===== src/rtl/rgb_pkg.sv =====
// -----------------------------------------------------------------------------
// rgb_pkg
// Shared definitions for the RGB frame path: converter word bit positions,
// FIFO entry header bytes, the frame controller state encoding and helpers
// that build pixel and end-of-frame marker entries.
// -----------------------------------------------------------------------------
package rgb_pkg;

    // Converter word bit positions
    localparam int VALID    = 31;
    localparam int SRESET   = 30;
    localparam int ERR      = 29;
    localparam int DATA_MSB = 23;

    // FIFO entry header bytes
    localparam logic [7:0] HDR_PIXEL  = 8'h80;
    localparam logic [7:0] HDR_MARKER = 8'hC0;

    typedef enum logic [1:0] {
        IDLE     = 2'd0,
        IN_FRAME = 2'd1,
        DISCARD  = 2'd2
    } state_t;

    // Pixel entry: header byte followed by the 24-bit G-R-B payload
    function automatic logic [31:0] make_pixel(input logic [DATA_MSB:0] data);
        return {HDR_PIXEL, data};
    endfunction

    // Marker entry: header (error bit folded in), zero byte, frame pixel count
    function automatic logic [31:0] make_marker(input logic err, input logic [15:0] count);
        logic [31:0] m;
        m      = {HDR_MARKER, 8'h00, count};
        m[ERR] = err;
        return m;
    endfunction

endpackage


===== src/rtl/rgb_sync_fifo.sv =====
// -----------------------------------------------------------------------------
// rgb_sync_fifo
// Single-clock first-word-fall-through FIFO, 2^DEPTH_LOG2 entries of WIDTH bits.
// Pointers carry one extra wrap bit so full and empty are distinguishable.
// Ports:
//   clk, rst          clock, asynchronous active-high reset
//   wr_en, wr_data    write request/data; ignored when full
//   rd_en             pop request; ignored when empty
//   rd_data           current head (zero while empty)
//   full, empty       occupancy flags (full is judged before any same-cycle pop)
// -----------------------------------------------------------------------------
module rgb_sync_fifo #(
    parameter int WIDTH      = 32,
    parameter int DEPTH_LOG2 = 4
) (
    input  logic             clk,
    input  logic             rst,
    input  logic             wr_en,
    input  logic [WIDTH-1:0] wr_data,
    input  logic             rd_en,
    output logic [WIDTH-1:0] rd_data,
    output logic             full,
    output logic             empty
);

    localparam int DEPTH = 1 << DEPTH_LOG2;

    logic [WIDTH-1:0]    mem_r [DEPTH];
    logic [DEPTH_LOG2:0] wr_ptr_r;
    logic [DEPTH_LOG2:0] rd_ptr_r;
    logic                full_s;
    logic                empty_s;
    logic                wr_acc_s;
    logic                rd_acc_s;

    assign full_s   = (wr_ptr_r[DEPTH_LOG2] != rd_ptr_r[DEPTH_LOG2]) &&
                      (wr_ptr_r[DEPTH_LOG2-1:0] == rd_ptr_r[DEPTH_LOG2-1:0]);
    assign empty_s  = (wr_ptr_r == rd_ptr_r);
    assign wr_acc_s = wr_en && !full_s;
    assign rd_acc_s = rd_en && !empty_s;

    // Storage array; contents are don't-care until written, so no reset
    always_ff @(posedge clk) begin
        if (wr_acc_s) begin
            mem_r[wr_ptr_r[DEPTH_LOG2-1:0]] <= wr_data;
        end
    end

    // Read/write pointers, wrapping naturally through the extra MSB
    always_ff @(posedge clk or posedge rst) begin
        if (rst) begin
            wr_ptr_r <= '0;
            rd_ptr_r <= '0;
        end else begin
            if (wr_acc_s) begin
                wr_ptr_r <= wr_ptr_r + {{DEPTH_LOG2{1'b0}}, 1'b1};
            end
            if (rd_acc_s) begin
                rd_ptr_r <= rd_ptr_r + {{DEPTH_LOG2{1'b0}}, 1'b1};
            end
        end
    end

    // Head is forced to zero while empty so stale entries never show
    assign rd_data = empty_s ? {WIDTH{1'b0}} : mem_r[rd_ptr_r[DEPTH_LOG2-1:0]];
    assign full    = full_s;
    assign empty   = empty_s;

endmodule


===== src/rtl/rgb_frame_fifo_ctl.sv =====
// -----------------------------------------------------------------------------
// rgb_frame_fifo_ctl
// Frame controller between the serial-to-word converter and the RGB->RGBW
// stage. Detects one event per two-clock strobe, writes pixel entries into a
// FIFO, closes frames with a marker entry and drops pixels on overflow or
// over-length frames.
// Ports:
//   clk, rst      96 MHz clock, asynchronous active-high reset
//   in_word       converter word: [31] valid, [30] stream reset, [23:0] G-R-B
//   in_strobe     high for two clocks per word
//   out_word      FIFO head
//   out_valid     FIFO non-empty
//   out_ready     consumer pops head when out_valid & out_ready
//   pixel_count   pixels accepted in the current frame
//   frame_count   frames closed since reset (wraps)
//   overflow      sticky: an entry was dropped because the FIFO was full
//   too_long      sticky: a frame exceeded MAX_PIXELS
// -----------------------------------------------------------------------------
module rgb_frame_fifo_ctl
    import rgb_pkg::*;
#(
    parameter int DEPTH_LOG2 = 4,
    parameter int MAX_PIXELS = 256
) (
    input  logic        clk,
    input  logic        rst,
    input  logic [31:0] in_word,
    input  logic        in_strobe,
    output logic [31:0] out_word,
    output logic        out_valid,
    input  logic        out_ready,
    output logic [15:0] pixel_count,
    output logic [15:0] frame_count,
    output logic        overflow,
    output logic        too_long
);

    localparam logic [15:0] MAX_PC = 16'(MAX_PIXELS);

    logic              strobe_prev_r;
    logic              evt_r;
    logic              valid_r;
    logic              sreset_r;
    logic [DATA_MSB:0] data_r;
    logic              unused_bits_s;

    state_t            state_r;
    state_t            state_nx_s;
    logic [15:0]       pixel_count_r;
    logic [15:0]       pixel_count_nx_s;
    logic [15:0]       frame_count_r;
    logic [15:0]       frame_count_nx_s;
    logic              overflow_r;
    logic              overflow_nx_s;
    logic              too_long_r;
    logic              too_long_nx_s;

    logic              is_pixel_s;
    logic              is_sreset_s;
    logic              fifo_wr_s;
    logic [31:0]       fifo_wdata_s;
    logic              fifo_full_s;
    logic              fifo_empty_s;
    logic              strobe_rise_s;

    // Header bits between the flags and the payload carry no meaning here
    assign unused_bits_s = ^in_word[SRESET-1:DATA_MSB+1];

    assign strobe_rise_s = in_strobe && !strobe_prev_r;

    // Strobe edge detect and word capture. The previous-sample register resets
    // high so a strobe still asserted when reset releases is not an event.
    always_ff @(posedge clk or posedge rst) begin
        if (rst) begin
            strobe_prev_r <= 1'b1;
            evt_r         <= 1'b0;
            valid_r       <= 1'b0;
            sreset_r      <= 1'b0;
            data_r        <= '0;
        end else begin
            strobe_prev_r <= in_strobe;
            evt_r         <= strobe_rise_s;
            if (strobe_rise_s) begin
                valid_r  <= in_word[VALID];
                sreset_r <= in_word[SRESET];
                data_r   <= in_word[DATA_MSB:0];
            end
        end
    end

    // Stream reset takes precedence over the valid flag
    assign is_sreset_s = evt_r && sreset_r;
    assign is_pixel_s  = evt_r && !sreset_r && valid_r;

    // Frame FSM: next state, FIFO write request and counter/flag updates
    always_comb begin
        state_nx_s       = state_r;
        pixel_count_nx_s = pixel_count_r;
        frame_count_nx_s = frame_count_r;
        overflow_nx_s    = overflow_r;
        too_long_nx_s    = too_long_r;
        fifo_wr_s        = 1'b0;
        fifo_wdata_s     = make_pixel(data_r);

        case (state_r)
            IDLE: begin
                if (is_pixel_s) begin
                    if (fifo_full_s) begin
                        overflow_nx_s = 1'b1;
                        state_nx_s    = DISCARD;
                    end else begin
                        fifo_wr_s        = 1'b1;
                        pixel_count_nx_s = 16'd1;
                        state_nx_s       = IN_FRAME;
                    end
                end else begin
                    state_nx_s = IDLE;
                end
            end
            IN_FRAME, DISCARD: begin
                if (is_sreset_s) begin
                    // Frame close: marker is lost if full, but the frame still counts
                    fifo_wdata_s     = make_marker(state_r == DISCARD, pixel_count_r);
                    fifo_wr_s        = !fifo_full_s;
                    overflow_nx_s    = overflow_r || fifo_full_s;
                    frame_count_nx_s = frame_count_r + 16'd1;
                    pixel_count_nx_s = 16'd0;
                    state_nx_s       = IDLE;
                end else if (is_pixel_s && (state_r == IN_FRAME)) begin
                    if (pixel_count_r == MAX_PC) begin
                        too_long_nx_s = 1'b1;
                        state_nx_s    = DISCARD;
                    end else if (fifo_full_s) begin
                        overflow_nx_s = 1'b1;
                        state_nx_s    = DISCARD;
                    end else begin
                        fifo_wr_s        = 1'b1;
                        pixel_count_nx_s = pixel_count_r + 16'd1;
                    end
                end else begin
                    state_nx_s = state_r;
                end
            end
            default: begin
                state_nx_s = IDLE;
            end
        endcase
    end

    // FSM state, counters and sticky flags
    always_ff @(posedge clk or posedge rst) begin
        if (rst) begin
            state_r       <= IDLE;
            pixel_count_r <= 16'd0;
            frame_count_r <= 16'd0;
            overflow_r    <= 1'b0;
            too_long_r    <= 1'b0;
        end else begin
            state_r       <= state_nx_s;
            pixel_count_r <= pixel_count_nx_s;
            frame_count_r <= frame_count_nx_s;
            overflow_r    <= overflow_nx_s;
            too_long_r    <= too_long_nx_s;
        end
    end

    rgb_sync_fifo #(
        .WIDTH      (32),
        .DEPTH_LOG2 (DEPTH_LOG2)
    ) u_fifo (
        .clk     (clk),
        .rst     (rst),
        .wr_en   (fifo_wr_s),
        .wr_data (fifo_wdata_s),
        .rd_en   (out_ready),
        .rd_data (out_word),
        .full    (fifo_full_s),
        .empty   (fifo_empty_s)
    );

    assign out_valid   = !fifo_empty_s;
    assign pixel_count = pixel_count_r;
    assign frame_count = frame_count_r;
    assign overflow    = overflow_r;
    assign too_long    = too_long_r;

endmodule


===== config.mk =====
export PLATFORM = asap7
export DESIGN_NAME = rgb_frame_fifo_ctl
export DESIGN_NICKNAME = d
export VERILOG_FILES = /design/src/rtl/rgb_pkg.sv /design/src/rtl/rgb_sync_fifo.sv /design/src/rtl/rgb_frame_fifo_ctl.sv
export SDC_FILE = /design/constraint.sdc
export NUM_CORES = 1
export LEC_CHECK = 0
export BUFFER_PORTS_ARGS = -buffer_cell BUFx2_ASAP7_75t_R
export CORE_ASPECT_RATIO = 0.6
export CORE_MARGIN = 1
export CORE_UTILIZATION = 45
export CORNER = BC
export DETAILED_ROUTE_END_ITERATION = 8
export PLACE_DENSITY = 0.7
export REMOVE_ABC_BUFFERS = 1
export SLEW_MARGIN = 20
export SYNTH_ARGS = -nofsm -noshare
export SYNTH_HDL_FRONTEND = slang
export SYNTH_SLANG_ARGS = --single-unit

===== constraint.sdc =====
# times in ps, capacitances in fF
create_clock -name clk -period 271 [get_ports clk]
set_input_delay 27.1 -clock clk [delete_from_list [all_inputs] [get_ports clk]]
set_output_delay 27.1 -clock clk [all_outputs]
set_load 1 [all_outputs]

===== asap7_excerpts/config.mk =====
# Some lines of asap7/config.mk
# A value set with ?= is a default, which the design's own settings replace.
export DONT_USE_CELLS          = *x1p*_ASAP7* *xp*_ASAP7*
export DONT_USE_CELLS          += SDF* ICG*
export MIN_ROUTING_LAYER       ?= M2
export MIN_CLK_ROUTING_LAYER   ?= M4
export MAX_ROUTING_LAYER       ?= M7

===== asap7_excerpts/tech.lef =====
# Some lines of asap7/lef/asap7_tech_1x_201209.lef
LAYER M2
  TYPE ROUTING ;
  DIRECTION HORIZONTAL ;
  WIDTH 0.018 ;
  PITCH 0.045 0.036 ;
END M2
LAYER M3
  TYPE ROUTING ;
  DIRECTION VERTICAL ;
  PITCH 0.036 ;
  WIDTH 0.018 ;
END M3
LAYER M4
  TYPE ROUTING ;
  DIRECTION HORIZONTAL ;
  PITCH 0.048 ;
  WIDTH 0.024 ;
END M4
LAYER M5
  TYPE ROUTING ;
  DIRECTION VERTICAL ;
  PITCH 0.048 ;
  WIDTH 0.024 ;
END M5
LAYER M6
  TYPE ROUTING ;
  DIRECTION HORIZONTAL ;
  PITCH 0.064 ;
  WIDTH 0.032 ;
END M6
LAYER M7
  TYPE ROUTING ;
  DIRECTION VERTICAL ;
  PITCH 0.064 ;
  WIDTH 0.032 ;
  TYPE ROUTING ;
  DIRECTION VERTICAL ;
END M7
# Some lines of asap7/lef/asap7sc7p5t_28_R_1x_220121a.lef
SITE asap7sc7p5t
  CLASS CORE ;
  SIZE 0.054 BY 0.270 ;
END asap7sc7p5t

===== asap7_excerpts/setRC.tcl =====
# Some lines of asap7/setRC.tcl
# kohm/um and fF/um, for estimates until the routed wires are extracted.
set_layer_rc -layer M2 -resistance 4.62311E-02 -capacitance 1.84542E-01
set_layer_rc -layer M3 -resistance 3.63251E-02 -capacitance 1.53955E-01
set_layer_rc -layer M4 -resistance 2.03083E-02 -capacitance 1.89434E-01
set_layer_rc -layer M5 -resistance 1.93005E-02 -capacitance 1.71593E-01
set_layer_rc -layer M6 -resistance 1.18619E-02 -capacitance 1.76146E-01
set_layer_rc -layer M7 -resistance 1.25311E-02 -capacitance 1.47030E-01
set_wire_rc -signal -resistance 3.23151E-02 -capacitance 1.73323E-01
set_wire_rc -clock -resistance 5.13971E-02 -capacitance 1.44549E-01

===== asap7_excerpts/cells.lib =====
/* Parts of the Liberty data used for synthesis and timing (excerpt, values as in the source). It
   holds, for a selection of cell families, the type with the most total area after synthesis of run
   1. Some cells of the worst setup path after synthesis of run 1 are included. Delay tables are
   given for some arcs of that path, cut to the rows and columns near its slews and loads. All files
   have the units and conditions of the first. Everything else is left out. */
/* asap7/lib/NLDM/asap7sc7p5t_OA_RVT_FF_nldm_211120.lib.gz */
library (asap7sc7p5t_OA_RVT_FF_nldm_211120) {
  delay_model : table_lookup;
  capacitive_load_unit (1,ff);
  leakage_power_unit : "1pW";
  time_unit : "1ps";
  voltage_unit : "1V";
  nom_temperature : 0;
  nom_voltage : 0.77;
  operating_conditions (PVT_0P77V_0C) {
    process : 1;
    temperature : 0;
    voltage : 0.77;
  }
  cell (OAI21x1_ASAP7_75t_R) {
    area : 0.11664;
    leakage_power () {
      value : 91.5746;
    }
    pin (Y) {
      direction : output;
      function : "(!A1 * !A2) + (!B)";
    }
    pin (A1) {
      direction : input;
      capacitance : 1.23921;
    }
    pin (A2) {
      direction : input;
      capacitance : 1.07892;
    }
    pin (B) {
      direction : input;
      capacitance : 1.37889;
    }
  }
}
/* asap7/lib/NLDM/asap7sc7p5t_SIMPLE_RVT_FF_nldm_211120.lib.gz */
library (asap7sc7p5t_SIMPLE_RVT_FF_nldm_250407) {
  lu_table_template (delay_template_7x7) {
    variable_1 : input_net_transition;
    variable_2 : total_output_net_capacitance;
  }
  cell (AND4x2_ASAP7_75t_R) {
    area : 0.11664;
    pin (Y) {
      direction : output;
      function : "(A * B * C * D)";
      timing () {
        related_pin : "D";
        timing_sense : positive_unate;
        timing_type : combinational;
        cell_fall (delay_template_7x7) {
          index_1 ("10, 20, 40");
          index_2 ("2.88, 5.76");
          values ( \
            "17.5674, 21.327", \
            "20.855, 24.6232", \
            "25.9493, 29.763" \
          );
        }
      }
    }
    pin (A) {
      direction : input;
      capacitance : 0.656848;
    }
    pin (B) {
      direction : input;
      capacitance : 0.613642;
    }
    pin (C) {
      direction : input;
      capacitance : 0.611367;
    }
    pin (D) {
      direction : input;
      capacitance : 0.629098;
    }
  }
  cell (NAND2x1_ASAP7_75t_R) {
    area : 0.08748;
    cell_leakage_power : 73.0228;
    leakage_power () {
      value : 73.0228;
    }
    pin (Y) {
      direction : output;
      function : "(!A) + (!B)";
    }
    pin (A) {
      direction : input;
      capacitance : 1.07898;
    }
    pin (B) {
      direction : input;
      capacitance : 1.08055;
    }
  }
  cell (OR3x1_ASAP7_75t_R) {
    area : 0.08748;
    cell_leakage_power : 72.8067;
    leakage_power () {
      value : 72.8067;
    }
    pin (Y) {
      direction : output;
      function : "(A) + (B) + (C)";
    }
    pin (A) {
      direction : input;
      capacitance : 0.653695;
    }
    pin (B) {
      direction : input;
      capacitance : 0.613187;
    }
    pin (C) {
      direction : input;
      capacitance : 0.646268;
    }
  }
  cell (OR5x1_ASAP7_75t_R) {
    area : 0.11664;
    pin (Y) {
      direction : output;
      function : "(A) + (B) + (C) + (D) + (E)";
      timing () {
        related_pin : "C";
        timing_sense : positive_unate;
        timing_type : combinational;
        cell_fall (delay_template_7x7) {
          index_1 ("5, 10, 20");
          index_2 ("0.72, 1.44, 2.88");
          values ( \
            "29.7342, 32.9143, 38.0693", \
            "30.6795, 33.8577, 39.0094", \
            "32.4741, 35.6496, 40.7989" \
          );
        }
      }
    }
    pin (A) {
      direction : input;
      capacitance : 0.56734;
    }
    pin (B) {
      direction : input;
      capacitance : 0.522478;
    }
    pin (C) {
      direction : input;
      capacitance : 0.520474;
    }
    pin (D) {
      direction : input;
      capacitance : 0.52088;
    }
    pin (E) {
      direction : input;
      capacitance : 0.561649;
    }
  }
  cell (XNOR2x2_ASAP7_75t_R) {
    area : 0.16038;
    pin (Y) {
      direction : output;
      function : "(A * B) + (!A * !B)";
      timing () {
        related_pin : "A";
        timing_sense : non_unate;
        timing_type : combinational;
        cell_rise (delay_template_7x7) {
          index_1 ("20, 40, 80");
          index_2 ("5.76, 11.52");
          values ( \
            "30.26, 37.9975", \
            "33.1683, 40.911", \
            "37.3655, 45.1078" \
          );
        }
      }
    }
    pin (A) {
      direction : input;
      capacitance : 1.08224;
    }
    pin (B) {
      direction : input;
      capacitance : 1.01434;
    }
  }
}
/* asap7/lib/NLDM/asap7sc7p5t_SEQ_RVT_FF_nldm_220123.lib */
library (asap7sc7p5t_SEQ_RVT_FF_nldm_220123) {
  lu_table_template (delay_template_7x7) {
    variable_1 : input_net_transition;
    variable_2 : total_output_net_capacitance;
  }
  cell (DFFASRHQNx1_ASAP7_75t_R) {
    area : 0.37908;
    pin (QN) {
      direction : output;
      function : "IQN";
      timing () {
        related_pin : "CLK";
        timing_sense : non_unate;
        timing_type : rising_edge;
        cell_fall (delay_template_7x7) {
          index_1 ("5, 10, 20");
          index_2 ("2.88, 5.76");
          values ( \
            "46.7566, 56.3899", \
            "48.2945, 57.9249", \
            "51.0991, 60.73" \
          );
        }
      }
    }
    pin (CLK) {
      direction : input;
      capacitance : 0.503152;
    }
    pin (D) {
      direction : input;
      capacitance : 0.623429;
    }
    pin (RESETN) {
      direction : input;
      capacitance : 0.802909;
    }
    pin (SETN) {
      direction : input;
      capacitance : 1.16446;
    }
    ff (IQN,IQNN) {
      clear : "!SETN";
      clocked_on : "CLK";
      next_state : "!D";
      preset : "!RESETN";
    }
  }
  cell (DFFHQNx1_ASAP7_75t_R) {
    area : 0.2916;
    leakage_power () {
      value : 150.698;
    }
    pin (QN) {
      direction : output;
      function : "IQN";
    }
    pin (CLK) {
      direction : input;
      capacitance : 0.52201;
    }
    pin (D) {
      direction : input;
      capacitance : 0.62135;
    }
    ff (IQN,IQNN) {
      clocked_on : "CLK";
      next_state : "!D";
    }
  }
}

# Cells and area after synthesis of run 1, for the excerpt's cell types
# cell count area_um2
set synth_cells_by_type {}
lappend synth_cells_by_type {DFFHQNx1 416 121.306}
lappend synth_cells_by_type {OAI21x1 417 48.639}
lappend synth_cells_by_type {OR3x1 538 47.064}
lappend synth_cells_by_type {DFFASRHQNx1 74 28.052}
lappend synth_cells_by_type {NAND2x1 242 21.170}
lappend synth_cells_by_type {XNOR2x2 23 3.689}
lappend synth_cells_by_type {OR5x1 9 1.050}
lappend synth_cells_by_type {AND4x2 1 0.117}
lappend synth_cells_by_type {{other types (29)} 1010 85.031}
lappend synth_cells_by_type {{all cells} 2730 356.116}

# Cell delays on the worst setup path before layout of run 1
# Ideal clock, no wire load.
dict set report synth_path_start {
  kind {reg2reg}
  launch_clock_arrival_ps 0.0
}
# cell pins edge_in_out in_slew_ps fanout load_fF arc_delay_ps out_arrival_ps
set synth_path_arcs {}
lappend synth_path_arcs {DFFASRHQNx1 CLK->QN rise->fall 0.0 6 4.33 50.1 50.1}
lappend synth_path_arcs {XNOR2x2 A->Y fall->rise 33.7 10 8.81 36.3 86.4}
lappend synth_path_arcs {NOR2x2 B->Y rise->fall 30.4 9 8.51 21.8 108.2}
lappend synth_path_arcs {AND4x2 D->Y fall->fall 28.3 6 4.14 24.6 132.8}
lappend synth_path_arcs {OR5x1 C->Y fall->fall 13.5 1 1.33 34.0 166.8}
lappend synth_path_arcs {BUFx6f A->Y fall->fall 14.8 9 12.41 19.6 186.4}
lappend synth_path_arcs {BUFx6f A->Y fall->fall 14.1 10 10.56 18.5 204.9}
lappend synth_path_arcs {BUFx6f A->Y fall->fall 12.5 10 6.46 16.1 221.0}
lappend synth_path_arcs {OR3x1 C->Y fall->fall 9.0 1 1.38 22.8 243.8}
lappend synth_path_arcs {OAI21x1 B->Y fall->rise 11.9 1 0.62 5.9 249.7}
dict set report synth_capture {
  arrival_ps 249.7
  required_ps 256.6
  path_slack_ps 6.9
}

==> results of run 1 <==
[area by class of cell]
cell class	instances	area (µm²)
multi-input combinational	1714	174
timing repair buffer	469	57.1
tie	79	3.46
clock buffer	35	9.97
inverter	258	11.4
tap	201	5.86
clock inverter	7	1.14
sequential	490	149
fill	3581	371
[cell usage after synthesis, drive strengths merged]
cell         n
AND5         5
OR5          9
TIEHI        1
OA211      208
NAND2      242
AOI22        1
BUF        267
AO222        1
AND4         7
AOI21       14
AO21        27
AO32         7
OAI22        3
INV        258
OR3        538
AND3        50
XNOR2       23
OAI21      417
OR4         10
MAJ          1
DFFHQN     416
AND2        22
OA21        69
DFFASRHQN   74
NOR3         1
TIELO        1
NOR2        28
NAND3        1
OR2         25
XOR2         4
[timing repair]
item                                   CTS  global route
setup endpoints to repair               33           333
setup buffers                           14            47
pin swaps                               31            83
gates resized for setup                102           112
endpoints found under the hold margin   55             0
hold buffers                           112             0
gates cloned                            23            33
[cell usage in the layout, fill, tap and decap left out, types with 83 or more instances in the layout]
cell type,count
NAND2x1,235
INVx1,255
BUFx2,183
OA211x2,208
DFFHQNx1,416
BUFx3,114
OAI21x1,417
OR3x1,538
BUFx6f,83
[routing by layer]
layer | up-vias | share of wire, % | track usage (%) | wire [µm]
M1 | 9856 | - | - | -
M2 | 15400 | 35 | 30.6 | 3580
M3 | 2525 | 46 | 24.0 | 4630
M4 | 266 | 16 | 2.61 | 1630
M5 | 6 | 2.5 | 1.86 | 254
M6 | 0 | 0.20 | 0 | 20
M7 | - | 0 | 0 | 0
[critical path, delay by kind of cell (launching register included)]
family / cells / cell delay (ps)
flip-flops: 1 / 50
AO/OA/AOI/OAI: 1 / 17
AND/OR/NAND/NOR: 2 / 48
buffers and inverters: 4 / 94
[how the worst max path moves through the flow]
stage / startpoint / depth (start not counted) / slack [ps] / endpoint
2_1_floorplan: u_fifo.rd_ptr_r[0] / 5 / -1251 / u_fifo.mem_r[9][30]
3_3_place_gp: pixel_count[13] / 8 / 4 / u_fifo.mem_r[14][11]
3_5_place_dp: pixel_count[13] / 8 / 3 / u_fifo.mem_r[14][1]
4_1_cts: u_fifo.rd_ptr_r[0] / 9 / -52 / out_word[16]
5_1_grt: u_fifo.rd_ptr_r[1] / 7 / -96 / out_word[8]
6_report: u_fifo.rd_ptr_r[1] / 7 / -96 / out_word[29]
[through the flow]
step | setup TNS (ps) | instance area [µm²] | setup slack (ps)
3_5_place_dp | 0 | 369 | 3.43
3_3_place_gp | 0 | 369 | 4.21
2_1_floorplan | -557673 | 338 | -1251
6_report | -6505 | 413 | -96.5
4_1_cts | -1364 | 399 | -52.4
5_1_grt | -6814 | 413 | -95.6
[sequential cells by signal, summed over array words and instances, names as in the netlist]
signal           count
u_fifo.mem_r       416
data_r              24
frame_count         16
pixel_count         16
u_fifo.rd_ptr_r      5
u_fifo.wr_ptr_r      5
state_r              2
evt_r                1
overflow             1
sreset_r             1
strobe_prev_r        1
too_long             1
valid_r              1
[kinds of logic (layout without fill, tap and decap cells)]
group / Yosys count / in the layout
AND/OR/NAND/NOR: 938 / 939
AO/OA/AOI/OAI: 747 / 747
buffers and inverters: 525 / 769
flip-flops: 490 / 490
XOR/XNOR: 27 / 27
other: 2 / 79
adder cells (fa/ha/maj): 1 / 1
[power by group]
| group | switching, mW | internal (mW) | total, mW |
|---|---|---|---|
| Sequential | 0.586 | 3.89 | 4.47 |
| Clock | 1.02 | 1.07 | 2.09 |
| Combinational | 2.82 | 3.08 | 5.90 |
| Total | 4.42 | 8.03 | 12.5 |
==> flow_summary.json, run 1 <==
{
  "status": "finished with violations",
  "violations": "setup timing",
  "syn-cell-area_um2": 356,
  "max-slew-margin-rel_pct": 59.5,
  "num_io_pins": 103,
  "drive_above_1_share_pct": 29.4,
  "clkSinkCount": 490,
  "synth-xor-area-share_pct": 1.22,
  "rrSetupSlack_ps": -32,
  "hold_end": "u_fifo.rd_ptr_r[0]",
  "tritoncts": "done",
  "num_rows": 80,
  "drt-total-wl_mm": 10.1,
  "yosysTopAreaCell": "DFFHQNx1",
  "synth_comb_area_leader": "compound AO/OA/AOI/OAI gates",
  "cp.arrival_ps": 340,
  "drtIter0Drc": 757,
  "ff2ff_path_depth": 12,
  "min-delay-start": "out_ready",
  "synth_fa_ha_area_share_pct": 0.0368,
  "grt_overflow": 0,
  "layout.nets": 3072,
  "setup_viol": 368,
  "routedWlPerCell_um": 3.11,
  "total_power_mw": 12.5,
  "first_global_vias": 23800,
  "num_vias": 28000,
  "crit_path_end_kind": "output port",
  "cts_max_path_buffers": 3,
  "p_per_area_nw_per_um2": 30200,
  "finalNonFillerCells": 3253,
  "core_region_area_um2": 784,
  "dp_hpwl_mm": 5.75,
  "worst_path_largest_cell_delay_ps": 50,
  "fin_crit_ps": 367,
  "cp_common_cell": "BUFx10",
  "diodes": 0,
  "hold_viol": 0,
  "skew_ps": 10.4,
  "r2r_end": "u_fifo.mem_r[5][13]",
  "maxCapViolCount": 0,
  "die_x_um": 38.3,
  "cp-start-kind": "flop",
  "synth.top_cell.area_share_pct": 34.1,
  "required_ps": 244,
  "synth-warning-count": 1,
  "drt-pass1-iter-count": 5,
  "synthSimpleGateAreaFrac_pct": 23.5,
  "whs_ps": 5.01,
  "worstReg2RegStart": "u_fifo.rd_ptr_r[0]",
  "io_buffers": 91,
  "slowest_stage": "DFFASRHQNx1",
  "grt_max_degree": 82,
  "synthTopCellsByArea": "DFFHQNx1 34%, OAI21x1 14%, OR3x1 13%, DFFASRHQNx1 7.9%, OA211x2 6.8%",
  "synth_cells": 2730,
  "fmax_ghz": 2.72,
  "yosysSeqAreaShare_pct": 41.9,
  "cts-root-buf": "BUFx8",
  "holdPathStages": 5,
  "die_h_um": 23.8,
  "die_area_um2": 912,
  "crit_fanout": 34,
  "area_growth_pct": 15.9,
  "postSynthAreaPerCell_um2": 0.130,
  "total_leakage_power_nw": 295,
  "grt.total_usage_pct": 12.1,
  "rsz0062_at_grt": "true",
  "worstPathCellList": "BUFx10, INVx1, BUFx10, OR3x1, AND3x1, OA21x2, BUFx3",
  "peakVddDrop_uv": 9860,
  "dpl.cell_count": 2984,
  "fin_ws_ps": -96.5,
  "cts_made_buffers": 24,
  "clk_latency_ps": 77,
  "utilization_pct": 52.7,
  "drv_slew": 0,
  "timing.final.crit_share_pct": 136,
  "via_per_inst": 8.62,
  "grt_pass1_wl_mm": 13.9,
  "start_util_pct": 45.4,
  "clkTransAtPathRegs_ps": 21,
  "hold_class": "primary input to flop",
  "tightestPinTransition_ps": 130,
  "setup.worst_path.class": "flop to output port",
  "ant_nets": 0,
  "synth_cell_types": 37,
  "ys_seq_elements": 490,
  "route.detailed.drc": 0,
  "h-tree-depth": 1,
  "gp_congestion": 0.575,
  "synth_compound_area_share_pct": 24.0
}
Power figures use the tool's default switching activity.
==> run 2: changes to the inputs <==
--- a/config.mk
+++ b/config.mk
@@ -10,6 +10,7 @@
 export CORE_MARGIN = 1
 export CORE_UTILIZATION = 45
 export CORNER = BC
+export CTS_BUF_LIST = BUFx4_ASAP7_75t_R BUFx8_ASAP7_75t_R
 export DETAILED_ROUTE_END_ITERATION = 8
 export PLACE_DENSITY = 0.7
 export REMOVE_ABC_BUFFERS = 1
==> run 2 against run 1 <==
  * The flow still finishes with violations (setup timing)
  * Combinational power about the same
  * Sequential share of layout area up 0.61 points
  * Hold slack better by 0.79 ps
  * Routed wire length down 4.8%
  * Flip-flop and latch count unchanged
  * Cell count down 0.61%
  * Global-route usage down 0.10 points
  * Clock power up 7%
  * Critical path type unchanged
  * Clock skew down 5.5 ps
  * Total power up 1.4%
  * Via count down 1.7%
==> flow_summary.json, run 2 (synthesis gave the netlist of run 1 again) <==
{
  "m4_length_mm": 1.36,
  "crit_end": "out_word[29]",
  "postPlaceCellArea_um2": 369,
  "dp_hpwl_mm": 5.75,
  "drv_slew": 0,
  "drive_above_1_share_pct": 29.5,
  "route.detailed.drc": 0,
  "drt-total-wl_mm": 9.63,
  "fin_crit_ps": 333,
  "io_buffers": 91,
  "via_per_inst": 8.53,
  "cts_max_path_buffers": 3,
  "gp_congestion": 0.575,
  "drtIter0Drc": 720,
  "violations": "setup timing",
  "intPower_mw": 8.22,
  "nFillCells": 3676,
  "p_per_area_nw_per_um2": 31100,
  "die_area_um2": 912,
  "die_h_um": 23.8,
  "total_power_mw": 12.6,
  "largest_reg_flops": 416,
  "num_vias": 27600,
  "worstReg2RegStart": "u_fifo.rd_ptr_r[0]",
  "rsz0062_at_grt": "true",
  "combPwrFrac_pct": 46.6,
  "cts_made_buffers": 52,
  "grt_max_degree": 82,
  "grt_pass1_wl_mm": 13.7,
  "num_rows": 80,
  "cp-startpoint": "u_fifo.rd_ptr_r[0]",
  "crit_path_end_kind": "output port",
  "hold_class": "primary input to flop",
  "cts-root-buf": "BUFx8",
  "fin_ws_ps": -62.2,
  "status": "finished with violations",
  "wl_m2_mm": 3.53,
  "core_region_area_um2": 784,
  "pwr-share-seq_pct": 35.6,
  "max-slew-margin-rel_pct": 64.2,
  "drt-pass1-iter-count": 4,
  "routed-wl-m3_mm": 4.50,
  "setup.worst_path.class": "flop to output port",
  "final_cell_area_um2": 406,
  "min-delay-start": "in_word[30]",
  "fmax_ghz": 3.00,
  "skew_ps": 4.87,
  "clkSinkCount": 490,
  "clkTransAtPathRegs_ps": 14,
  "area_growth_pct": 14.0,
  "tightestPinTransition_ps": 115,
  "maxCapViolCount": 0,
  "clk_latency_ps": 70,
  "peakVddDrop_uv": 9880,
  "grt_overflow": 0,
  "first_global_vias": 23700,
  "routedWlPerCell_um": 2.98,
  "ant_nets": 0,
  "cp.arrival_ps": 306,
  "hold_viol": 0,
  "required_ps": 244,
  "layout.nets": 3033,
  "tritoncts": "done",
  "p_clk_share_pct": 17.7,
  "p_switching_mw": 4.41,
  "swShare_pct": 34.9,
  "layout_commonest_cell": "OR3x1",
  "cp-start-kind": "flop",
  "setup_viol": 72,
  "h-tree-depth": 2,
  "die_x_um": 38.3,
  "timing.final.crit_share_pct": 123,
  "start_util_pct": 45.4,
  "crit_fanout": 6,
  "total_leakage_power_nw": 279,
  "final.setup.tns_ps": -1682,
  "num_io_pins": 103,
  "ff2ff_path_depth": 7,
  "rrSetupSlack_ps": -14,
  "layout_common_cells": "538 x OR3x1, 417 x OAI21x1, 416 x DFFHQNx1, 258 x INVx1, 216 x NAND2x1",
  "diodes": 0,
  "grt.total_usage_pct": 12.0,
  "utilization_pct": 51.8,
  "r2r_end": "u_fifo.mem_r[8][21]"
}
==> run 2: power by group through the flow <==
stage	Sequential, mW	Combinational, mW	Clock [mW]
after global routing	4.54	6.07	2.32
after floorplan	4.71	3.30	0
after global placement	4.42	4.79	0
final	4.50	5.89	2.24
after detailed placement	4.43	4.83	0
after CTS	4.34	5.27	2.23
==> run 2: through the flow <==
stage          setup slack [ps]  hold WS [ps]  std cells
2_1_floorplan             -1251          17.1       2540
3_3_place_gp               4.21          30.8       2984
3_5_place_dp               3.43          30.8       2984
4_1_cts                   -51.7         0.117       3185
5_1_grt                   -68.5          1.19       3233
6_report                  -62.2          5.80       3233
==> run 2: worst max-delay path, stage by stage, from the launching register on <==
cell,delay (ps)
DFFASRHQNx1,55
BUFx3,27
BUFx4,29
BUFx4,27
OA211x2,22
OR3x1,25
AND3x1,15
OA21x2,17
BUFx2,14
==> run 2: worst min-delay path by stage <==
stage                                to  slack, ps  cells past startpoint
final                          sreset_r          6                      5
after global routing         data_r[17]          1                      5
after CTS                      sreset_r        0.1                      5
after detailed placement  strobe_prev_r         31                      1
after global placement    strobe_prev_r         31                      1
after floorplan           strobe_prev_r         17                      0
==> run 2: final cells by class <==
type,instances,area [µm²],share of cell area [%]
Clock inverter,8,0.496,0.122
Tie cell,79,3.46,0.851
Multi-Input combinational cell,1713,175,43.2
Timing Repair Buffer,403,46.9,11.5
Inverter,258,11.4,2.80
Clock buffer,81,13.1,3.22
Tap cell,201,5.86,1.44
Sequential cell,490,149,36.8
==> run 2: timing repair <==
| item | 4_1_cts | 5_1_grt |
|---|---|---|
| hold buffers | 90 | 0 |
| cloned | 15 | 20 |
| setup buffers | 7 | 28 |
| endpoints found under the setup margin | 28 | 310 |
| gates resized for setup | 80 | 71 |
| pin swaps | 15 | 54 |
| hold endpoints to repair | 45 | 0 |
==> run 2: layer usage <==
metal | global-route usage (%) | part of all wire (%) | vias up
M2 | 30.3 | 37 | 15300
M4 | 2.76 | 14 | 255
M1 | - | - | 9794
M3 | 23.4 | 47 | 2279
M6 | 0 | 0 | 2
M5 | 2.27 | 2.4 | 2
M7 | 0.00619 | 0.042 | -
==> run 3: changes to the inputs <==
--- a/config.mk
+++ b/config.mk
@@ -14,6 +14,7 @@
 export DETAILED_ROUTE_END_ITERATION = 8
 export PLACE_DENSITY = 0.7
 export REMOVE_ABC_BUFFERS = 1
+export SKIP_LAST_GASP = 1
 export SLEW_MARGIN = 20
 export SYNTH_ARGS = -nofsm -noshare
 export SYNTH_HDL_FRONTEND = slang
==> constraint.sdc (replaced) <==
# times in ps, capacitances in fF
create_clock -name clk -period 271 [get_ports clk]
set_input_delay 27.1 -clock clk [delete_from_list [all_inputs] [get_ports clk]]
set_output_delay 27.1 -clock clk [all_outputs]
set_load 0.5 [all_outputs]
==> run 3 against run 2 <==
  * The run still ends with setup timing unresolved
  * Cell count is 0.87% higher
  * Via count is 1.5% higher
  * Routed wire length increased by 2.8%
  * Clock power shrank 4%
  * Combinational power decreased by 7.0%
  * Design area is 0.44% higher
  * Total power fell by 4.0%
  * Clock skew rose by 0.54 ps
  * Critical path depth up 1
  * Die area unchanged
  * Critical path type unchanged
==> flow_summary.json, run 3 (synthesis gave the netlist of run 1 again) <==
{
  "die_x_um": 38.3,
  "status": "finished with violations",
  "highest_layer": "M5",
  "grt_max_degree": 66,
  "dpl.cell_count": 2986,
  "rsz0062_at_grt": "true",
  "num_vias": 28000,
  "fin_ws_ps": -51.9,
  "cp-startpoint": "u_fifo.rd_ptr_r[0]",
  "drv_slew": 0,
  "via_per_inst": 8.58,
  "worstReg2RegStart": "u_fifo.rd_ptr_r[0]",
  "layout_commonest_cell": "OR3x1",
  "h-tree-depth": 2,
  "nFillCells": 3587,
  "gp_congestion": 0.578,
  "clkSinkCount": 490,
  "crit_fanout": 33,
  "clk_latency_ps": 71,
  "setup_viol": 385,
  "finalNonFillerCells": 3261,
  "core_region_area_um2": 784,
  "fin_crit_ps": 323,
  "r2r_end": "u_fifo.mem_r[14][2]",
  "required_ps": 244,
  "start_util_pct": 45.4,
  "die_h_um": 23.8,
  "tritoncts": "done",
  "p_per_area_nw_per_um2": 29700,
  "largest_reg_flops": 416,
  "m4_length_mm": 1.59,
  "final.setup.tns_ps": -5621,
  "grt_overflow": 0,
  "ff2ff_path_depth": 11,
  "max-slew-margin-rel_pct": 45.2,
  "clkTransAtPathRegs_ps": 14,
  "area_growth_pct": 14.5,
  "rrSetupSlack_ps": -25,
  "cp.arrival_ps": 296,
  "num_rows": 80,
  "first_global_vias": 23600,
  "min-delay-start": "in_word[19]",
  "fmax_ghz": 3.10,
  "hold_class": "primary input to flop",
  "slowest_stage": "DFFASRHQNx1",
  "drt-total-wl_mm": 9.90,
  "timing.final.crit_share_pct": 119,
  "dp_hpwl_mm": 5.77,
  "peakVddDrop_uv": 11400,
  "routed-wl-m3_mm": 4.60,
  "drt-pass1-iter-count": 6,
  "hold_viol": 0,
  "drtIter0Drc": 658,
  "total_leakage_power_nw": 289,
  "io_buffers": 91,
  "maxCapViolCount": 0,
  "layout.nets": 3063,
  "worst_path_largest_cell_delay_ps": 43,
  "crit_path_end_kind": "output port",
  "grt_pass1_wl_mm": 13.7,
  "wl_m2_mm": 3.52,
  "num_io_pins": 103,
  "layout_common_cells": "538 x OR3x1, 417 x OAI21x1, 416 x DFFHQNx1, 259 x INVx1, 236 x NAND2x1",
  "grt.total_usage_pct": 12.0,
  "skew_ps": 5.41,
  "cts-root-buf": "BUFx8",
  "cts_max_path_buffers": 3,
  "tightestPinTransition_ps": 175,
  "cts_made_buffers": 51,
  "violations": "setup timing",
  "die_area_um2": 912,
  "drive_above_1_share_pct": 29.6,
  "ant_nets": 0,
  "routedWlPerCell_um": 3.04,
  "cp-start-kind": "flop",
  "crit_end": "out_word[16]",
  "setup.worst_path.class": "flop to output port",
  "diodes": 0,
  "route.detailed.drc": 0,
  "worstPathCellList": "BUFx6f, BUFx4f, BUFx12f, NAND2x1, OA211x2, OR3x1, AND3x1, OA21x2, BUFx2"
}
-- run 3: changes by cell type in the layout (fill, tap and decap cells not counted), sizes merged --
| cell | previous run | this run |
|---|---|---|
| BUF | 484 | 511 |
| INV | 266 | 265 |
| OR2 | 25 | 26 |
| OR4 | 10 | 11 |
-- run 3: worst min-delay path by stage --
stage,to,slack (ps),cells past startpoint
after CTS,data_r[19],0.2,5
final,data_r[19],6,5
after floorplan,strobe_prev_r,17,0
after global routing,data_r[19],-0.5,5
after detailed placement,strobe_prev_r,31,1
after global placement,strobe_prev_r,31,1
-- run 3: critical path, delay by kind of cell, from the launching register on --
kind | cells | cell delay, ps
buf+inv | 4 | 71
simple gates | 3 | 50
flops | 1 | 43
compound gates | 2 | 40
-- run 3: repair_timing --
action,CTS,global route
gates resized for setup,62,124
setup buffers,9,47
endpoints found under the hold margin,57,0
pin swaps,17,105
endpoints found under the setup margin,34,338
hold buffers,87,0
cloned,14,33
-- run 3: area by class of cell --
| class | instances | area (µm²) | area share [%] |
|---|---|---|---|
| inverter | 258 | 11.4 | 2.79 |
| clock buffer | 79 | 12.5 | 3.07 |
| clock inverter | 7 | 0.423 | 0.104 |
| tap | 201 | 5.86 | 1.44 |
| timing repair buffer | 432 | 50.0 | 12.3 |
| sequential | 490 | 149 | 36.6 |
| multi-input combinational | 1715 | 175 | 42.9 |
| tie | 79 | 3.46 | 0.847 |
-- run 3: per-stage QoR --
step / power [mW] / setup slack, ps / util (%) / hold WS, ps / instance area, µm²
after floorplan: 7.97 / -1251 / - / 17.1 / 338
after global placement: 9.13 / 1.83 / 47.0 / 30.8 / 369
after detailed placement: 9.19 / -1.02 / 47.0 / 30.8 / 369
after CTS: 11.7 / -44.6 / 50.3 / 0.224 / 394
after global routing: 12.4 / -60.0 / 52.0 / -0.520 / 408
final: 12.1 / -51.9 / 52.0 / 5.73 / 408
-- run 3: report_power, final --
part	switching, mW	internal [mW]	total (mW)	leakage (nW)
Clock	0.982	1.18	2.16	10.9
Combinational	2.69	2.79	5.48	215
Sequential	0.588	3.90	4.49	62.6
Total	4.26	7.86	12.1	289
-- run 3: per-layer routing --
| layer | vias to the layer above | global-route usage (%) |
|---|---|---|
| M7 | - | 0 |
| M6 | 0 | 0 |
| M5 | 0 | 1.86 |
| M4 | 250 | 3.01 |
| M3 | 2473 | 23.5 |
| M2 | 15400 | 30.1 |
| M1 | 9856 | - |
